### src/rtl/ps2_pkg.sv
// Shared types and defaults for the PS/2 receive path.
package ps2_pkg;

  typedef enum logic [1:0] {
    ST_IDLE   = 2'd0,
    ST_DATA   = 2'd1,
    ST_PARITY = 2'd2,
    ST_STOP   = 2'd3
  } rx_state_e;

  localparam int FRAME_BITS      = 11;
  localparam int DATA_BITS       = FRAME_BITS - 3;  // start, parity and stop bits excluded
  localparam int DEF_FILT_LEN    = 8;
  localparam int DEF_TIMEOUT_CYC = 200000;
  localparam int DEF_FIFO_AW     = 4;

  // PS/2 uses odd parity, so data plus parity must carry an odd number of ones.
  function automatic logic odd_parity_ok(input logic [7:0] dat, input logic par);
    return ^{dat, par};
  endfunction

endpackage

### src/rtl/ps2_byte_fifo.sv
// First-word fall-through byte FIFO; a write is visible on rd_dat one cycle later.
// A write while full is accepted only if a read happens in the same cycle; reads while empty are ignored.
module ps2_byte_fifo #(
  parameter int AW = 4
) (
  input  logic          CLK100,
  input  logic          RST,
  input  logic          wr_vld,
  input  logic [7:0]    wr_dat,
  input  logic          rd_rdy,
  output logic [7:0]    rd_dat,
  output logic          empty,
  output logic          full,
  output logic [AW:0]   count
);

  localparam int DEPTH = 1 << AW;

  logic [7:0]    mem_q [DEPTH];
  logic [7:0]    mem_d [DEPTH];
  logic [AW-1:0] wr_ptr_q, wr_ptr_d;
  logic [AW-1:0] rd_ptr_q, rd_ptr_d;
  logic [AW:0]   count_q, count_d;
  logic          wr_ok;
  logic          rd_ok;

  assign empty = (count_q == '0);
  assign full  = (count_q == (AW+1)'(DEPTH));
  assign count = count_q;
  // Gate the head with empty so the port reads 0 instead of stale storage.
  assign rd_dat = empty ? 8'h00 : mem_q[rd_ptr_q];

  assign rd_ok = rd_rdy & ~empty;
  assign wr_ok = wr_vld & (~full | rd_ok);

  always_comb begin
    mem_d    = mem_q;
    wr_ptr_d = wr_ptr_q;
    rd_ptr_d = rd_ptr_q;
    count_d  = count_q + {{AW{1'b0}}, wr_ok} - {{AW{1'b0}}, rd_ok};
    if (wr_ok) begin
      mem_d[wr_ptr_q] = wr_dat;
      wr_ptr_d        = wr_ptr_q + 1'b1;
    end
    if (rd_ok) begin
      rd_ptr_d = rd_ptr_q + 1'b1;
    end
  end

  always_ff @(posedge CLK100) begin
    mem_q <= mem_d;
  end

  always_ff @(posedge CLK100) begin
    if (RST) begin
      wr_ptr_q <= '0;
      rd_ptr_q <= '0;
      count_q  <= '0;
    end else begin
      wr_ptr_q <= wr_ptr_d;
      rd_ptr_q <= rd_ptr_d;
      count_q  <= count_d;
    end
  end

endmodule

### src/rtl/ps2_rx_fifo.sv
// PS/2 device-to-host receiver: sync + run-length filter, 11-bit deframer, sticky errors, byte FIFO.
// A good byte reaches RD_DATA one cycle after its stop-bit strobe; a full FIFO drops it unless popped that cycle.
module ps2_rx_fifo
  import ps2_pkg::*;
#(
  parameter int FILT_LEN    = DEF_FILT_LEN,
  parameter int TIMEOUT_CYC = DEF_TIMEOUT_CYC,
  parameter int FIFO_AW     = DEF_FIFO_AW
) (
  input  logic               CLK100,
  input  logic               RST,
  input  logic               PS2CLK_IN,
  input  logic               PS2DATA_IN,
  input  logic               RD_EN,
  input  logic               ERR_CLR,
  output logic [7:0]         RD_DATA,
  output logic               EMPTY,
  output logic               FULL,
  output logic [FIFO_AW:0]   COUNT,
  output logic               OVERRUN,
  output logic               PAR_ERR,
  output logic               FRM_ERR
);

  localparam int FW = (FILT_LEN > 1) ? $clog2(FILT_LEN) : 1;
  localparam int TW = $clog2(TIMEOUT_CYC);

  // Bit 0 carries the clock line, bit 1 the data line.
  logic [1:0]    sync1_q, sync1_d, sync2_q, sync2_d, filt_q, filt_d;
  logic [FW-1:0] fcnt_q [2];
  logic [FW-1:0] fcnt_d [2];
  logic          fclk_dly_q, fclk_dly_d;
  logic          strobe, fdat;

  rx_state_e     state_q, state_d;
  logic [2:0]    bitcnt_q, bitcnt_d;
  logic [7:0]    shift_q, shift_d;
  logic          par_q, par_d;
  logic [TW-1:0] tmo_q, tmo_d;
  logic          ovr_q, ovr_d, perr_q, perr_d, ferr_q, ferr_d;

  logic          timeout, push_vld, frm_evt, par_evt, ovr_evt;
  logic          fifo_empty, fifo_full;

  always_comb begin
    sync1_d    = {PS2DATA_IN, PS2CLK_IN};
    sync2_d    = sync1_q;
    filt_d     = filt_q;
    fcnt_d     = fcnt_q;
    fclk_dly_d = filt_q[0];
    for (int i = 0; i < 2; i++) begin
      if (sync2_q[i] != filt_q[i]) begin
        if (fcnt_q[i] == FW'(FILT_LEN - 1)) begin
          filt_d[i] = sync2_q[i];
          fcnt_d[i] = '0;
        end else begin
          fcnt_d[i] = fcnt_q[i] + 1'b1;
        end
      end else begin
        fcnt_d[i] = '0;
      end
    end
  end

  assign strobe  = fclk_dly_q & ~filt_q[0];
  assign fdat    = filt_q[1];
  assign timeout = (state_q != ST_IDLE) && (tmo_q == TW'(TIMEOUT_CYC - 1));

  always_ff @(posedge CLK100) begin
    if (RST) state_q <= ST_IDLE;
    else     state_q <= state_d;
  end

  always_comb begin
    state_d = state_q;
    if (timeout) begin
      state_d = ST_IDLE;
    end else if (strobe) begin
      case (state_q)
        ST_IDLE:   if (!fdat) state_d = ST_DATA;
        ST_DATA:   if (bitcnt_q == 3'(DATA_BITS - 1)) state_d = ST_PARITY;
        ST_PARITY: state_d = ST_STOP;
        ST_STOP:   state_d = ST_IDLE;
        default:   state_d = ST_IDLE;
      endcase
    end
  end

  always_comb begin
    push_vld = 1'b0;
    frm_evt  = timeout;
    par_evt  = 1'b0;
    if (strobe && !timeout && state_q == ST_STOP) begin
      if (!fdat)                             frm_evt  = 1'b1;
      else if (!odd_parity_ok(shift_q, par_q)) par_evt  = 1'b1;
      else                                   push_vld = 1'b1;
    end
  end

  // FULL implies non-empty, so a pop in the push cycle always frees a slot.
  assign ovr_evt = push_vld & fifo_full & ~RD_EN;

  always_comb begin
    bitcnt_d = bitcnt_q;
    shift_d  = shift_q;
    par_d    = par_q;
    tmo_d    = (state_q == ST_IDLE || strobe || timeout) ? '0 : tmo_q + 1'b1;
    if (strobe && !timeout) begin
      case (state_q)
        ST_IDLE:   bitcnt_d = '0;
        ST_DATA: begin
          shift_d  = {fdat, shift_q[7:1]};
          bitcnt_d = bitcnt_q + 1'b1;
        end
        ST_PARITY: par_d = fdat;
        default:   ;
      endcase
    end
    ovr_d  = ovr_evt | (ovr_q & ~ERR_CLR);
    perr_d = par_evt | (perr_q & ~ERR_CLR);
    ferr_d = frm_evt | (ferr_q & ~ERR_CLR);
  end

  always_ff @(posedge CLK100) begin
    if (RST) begin
      sync1_q    <= 2'b11;
      sync2_q    <= 2'b11;
      filt_q     <= 2'b11;
      fcnt_q     <= '{default: '0};
      fclk_dly_q <= 1'b1;
      bitcnt_q   <= '0;
      shift_q    <= '0;
      par_q      <= 1'b0;
      tmo_q      <= '0;
      ovr_q      <= 1'b0;
      perr_q     <= 1'b0;
      ferr_q     <= 1'b0;
    end else begin
      sync1_q    <= sync1_d;
      sync2_q    <= sync2_d;
      filt_q     <= filt_d;
      fcnt_q     <= fcnt_d;
      fclk_dly_q <= fclk_dly_d;
      bitcnt_q   <= bitcnt_d;
      shift_q    <= shift_d;
      par_q      <= par_d;
      tmo_q      <= tmo_d;
      ovr_q      <= ovr_d;
      perr_q     <= perr_d;
      ferr_q     <= ferr_d;
    end
  end

  ps2_byte_fifo #(.AW(FIFO_AW)) u_fifo (
    .CLK100 (CLK100),
    .RST    (RST),
    .wr_vld (push_vld),
    .wr_dat (shift_q),
    .rd_rdy (RD_EN),
    .rd_dat (RD_DATA),
    .empty  (fifo_empty),
    .full   (fifo_full),
    .count  (COUNT)
  );

  assign EMPTY   = fifo_empty;
  assign FULL    = fifo_full;
  assign OVERRUN = ovr_q;
  assign PAR_ERR = perr_q;
  assign FRM_ERR = ferr_q;

endmodule

### config.mk
export PLATFORM = asap7
export DESIGN_NAME = ps2_rx_fifo
export DESIGN_NICKNAME = d
export VERILOG_FILES = /design/src/rtl/ps2_pkg.sv /design/src/rtl/ps2_byte_fifo.sv /design/src/rtl/ps2_rx_fifo.sv
export SDC_FILE = /design/constraint.sdc
export NUM_CORES = 1
export LEC_CHECK = 0
export ABC_AREA = 1
export ABC_CLOCK_PERIOD_IN_PS = 292
export BUFFER_PORTS_ARGS = -buffer_cell BUFx3_ASAP7_75t_R
export CORE_MARGIN = 1
export CORE_UTILIZATION = 30
export CORNER = BC
export CTS_BUF_LIST = BUFx8_ASAP7_75t_R
export CTS_CLUSTER_DIAMETER = 5
export DETAILED_ROUTE_END_ITERATION = 16
export HOLD_SLACK_MARGIN = 2.0
export PLACE_DENSITY = 0.54
export SLEW_MARGIN = 20
export SYNTH_ARGS = -nofsm -noshare
export SYNTH_HDL_FRONTEND = slang
export SYNTH_SLANG_ARGS = --single-unit
### constraint.sdc
# times in ps, capacitances in fF
create_clock -name CLK100 -period 292 [get_ports CLK100]
set_input_delay 58.4 -clock CLK100 [delete_from_list [all_inputs] [get_ports CLK100]]
set_output_delay 58.4 -clock CLK100 [all_outputs]
set_load 5 [all_outputs]
==> flow_summary.yaml <==
clocking:
  clockBufferDepth: 2
  cts-root-buf: "BUFx8"
  clkSinkCount: 189
  hold_buffers: 0
  insertion_delay_ps: 52
  htree_levels: 4
  clk_pin_slew_worst_paths_ps: 15
  cts_buffers: 17
  cts_tree: "done"
timing:
  slew_viol_final: 0
  rsz0062_at_grt: "yes"
  min_period_ps: 306
  finalWorstSetupSlack_ps: -14.3
  finalSetupViolCount: 8
  slew_headroom: 0.567
  fin_crit_sh: 1.05
  fmax_mhz: 3260
  worstMarginPinSlew_ps: 139
  finalHoldViolations: 0
  finClkSkew_ps: 4.33
setup_path:
  reg2reg_depth: 13
  slowest_delay_ps: 47
  crit_chain: "BUFx3 -> NOR2x2 -> BUFx6f -> AO221x1 -> INVx1 -> AO21x1 -> AO21x1 -> AOI21x1 -> BUFx3"
  r2r_start: "shift_q[1]"
  cp_num_buf_inv: 4
  crit_required_ps: 234
  path_delay_family: "compound AO/OA/AOI/OAI gates"
  r2r_slack_ps: 14
  cp.depth: 9
  cp_max_fo: 7
  cp-start-kind: "flip-flop"
  endpoint_kind: "output port"
  crit_type: "reg2out"
  worst_r2r_endpoint: "u_fifo.count[4]"
  cp.arrival_ps: 248
  cpMaxStageDelayCell: "DFFHQNx1"
flow_run:
  drv_cap: 0
yosys:
  netlist_instances: 1174
  async_flop_share: 0
  ys_warn_count: 1
  syn_avg_cell_area_um2: 0.126
  synth-seq-cells: 189
  syn_area_um2: 148
  yosysSeqAreaShare: 0.373
  syn_nets: 1181
  synthFlopType: "DFFHQNx1"
  ys_types: 32
power:
  irDropWorstVdd_uv: 5640
  powerDensity_mw_per_mm2: 14200
  comb_power_share: 0.245
  p_leak_nw: 105
  netSwitchingFraction: 0.305
  power.switching_uw: 688
  power_frac_clock: 0.304
  p_total_mw: 2.26
  seq_power_share: 0.451
  internal_power_mw: 1.57
global_routing:
  grt_max_degree: 39
  overflow: 0
  grt_pass1_wl_um: 5000
  grt_usage: 0.0693
  grt_pass1_vias: 8981
cells_and_area:
  n_antenna_cell: 0
  nets: 1205
  fill_cells: 2263
  drive_gt1_frac: 0.239
  layout_commonest_cell: "DFFHQNx1"
  layout_common_cells: "188 x DFFHQNx1, 159 x INVx1, 131 x OAI21x1, 95 x NAND2x1, 90 x NOR2x1"
  area_growth_pct: 7.65
placed_design:
  hpwl_um: 2100
  pre_cts_ws_ps: 6.43
  place.gp.congestion: 0.551
  port_buffers: 23
route:
  drt-initial-drc-count: 217
  firstDrtPassIters: 4
  vias: 10041
  routed_wl_um: 3280
  via_per_inst: 7.31
  final_antenna_net_count: 0
  drc: 0
  wl_per_cell_um: 2.39
die:
  core_um2: 484
  ioPinCount: 24
  die_area_um2: 586
  die_w_um: 24.2
  die_y_um: 24.2
  fp-row-count: 81
  start_util: 0.305
hold_path:
  min-delay-start: "PS2DATA_IN"
  hold_depth: 2
  hp-class: "in2reg"
  hold_path_end: "sync1_q[1]"
run_status:
  violations: "setup timing"
  status: "finished, violations left"
==> through the flow <==
step | instance area [µm²] | std cells | hold WS [ps] | util | setup TNS, ps
after floorplan | 148 | 1174 | 30.4 | - | -11.8
after global placement | 153 | 1325 | 30.7 | 0.316 | 0
after detailed placement | 153 | 1325 | 30.6 | 0.316 | 0
after CTS | 158 | 1364 | 14.5 | 0.327 | -101
after global routing | 159 | 1373 | 11.6 | 0.329 | -163
final | 159 | 1373 | 18.2 | 0.329 | -77.0
==> repair_timing <==
action                                  CTS  global route
gates cloned                              2             1
endpoints found under the setup margin    8            41
endpoints found under the hold margin     0             0
gates resized for setup                  14             4
pin swaps                                 3             5
setup buffers                             5             8
==> power by group through the flow <==
stage	combinational [mW]	clock (mW)	sequential [mW]
after global routing	0.574	0.727	1.02
after floorplan	0.410	0	1.05
after detailed placement	0.528	0	1.05
final	0.552	0.686	1.02
after CTS	0.551	0.697	1.02
after global placement	0.528	0	1.05
==> per-layer routing <==
metal | wire, µm | GRT usage | part of all wire
M7 | 0 | 0 | 0
M6 | 0 | 0 | 0
M5 | 45 | 0.0145 | 0.014
M4 | 250 | 0.0227 | 0.076
M3 | 1520 | 0.129 | 0.46
M2 | 1470 | 0.173 | 0.45
==> flip-flops by register name (all words and copies together), names as in the netlist, 2 cells and up <==
register,count
u_fifo.rd_ptr_q,4
sync1_q,2
fcnt_q,6
sync2_q,2
u_fifo.mem_q,128
filt_q,2
tmo_q,18
shift_q,8
bitcnt_q,3
u_fifo.count,5
u_fifo.wr_ptr_q,4
state_q,2
==> area by class of cell <==
cell class | count | area [µm²] | share of cell area
Tap cell | 162 | 4.72 | 0.0297
Clock buffer | 19 | 3.32 | 0.0209
Timing Repair Buffer | 95 | 9.05 | 0.0569
Sequential cell | 189 | 55.1 | 0.346
Inverter | 159 | 7.04 | 0.0443
Clock inverter | 13 | 1.14 | 0.00715
Multi-Input combinational cell | 736 | 78.7 | 0.495
==> logic make-up after synthesis <==
group,count (synthesis),synth area share
adder cells (fa/ha/maj),1,0.00138
AND/OR/NAND/NOR,353,0.238
XOR/XNOR,14,0.0154
AO/OA/AOI/OAI,368,0.277
flip-flops,189,0.373
buffers and inverters,249,0.0960
==> worst register-to-register path: stages, from the launching register on <==
cell and delay (ps):
DFFHQNx1 48, XNOR2x2 32, XOR2x2 22, NAND2x1 11, AOI21x1 10, OAI21x1 16, NOR2x2 13, NAND2x2 14
FAx1 23, AND2x2 25, INVx2 6, AO21x1 16, OR2x2 15, AND3x1 16
==> Yosys cell counts (17+ instances only) <==
master,n,area (µm²)
OAI21x1,131,15.3
AO221x1,20,2.92
NAND2x1,96,8.40
BUFx2,73,5.32
INVx1,158,6.91
AND3x1,36,3.15
NAND3x1,37,5.93
NOR2x1,91,7.96
OA211x2,17,1.98
AND4x1,49,5.00
AOI21x1,18,2.10
DFFHQNx1,189,55.1
OA21x2,88,8.98
AO21x1,81,7.09
AND2x2,22,1.92
==> worst max-delay path by stage <==
stage | start | to | slack, ps
after floorplan | shift_q[5] | u_fifo.count[4] | -10
after global placement | shift_q[1] | u_fifo.count[4] | 10
after detailed placement | shift_q[1] | u_fifo.count[4] | 6
after CTS | u_fifo.rd_ptr_q[1] | RD_DATA[7] | -15
after global routing | u_fifo.rd_ptr_q[1] | RD_DATA[7] | -25
final | u_fifo.rd_ptr_q[1] | RD_DATA[7] | -14
Note: power is estimated with default switching activity, not from simulation.
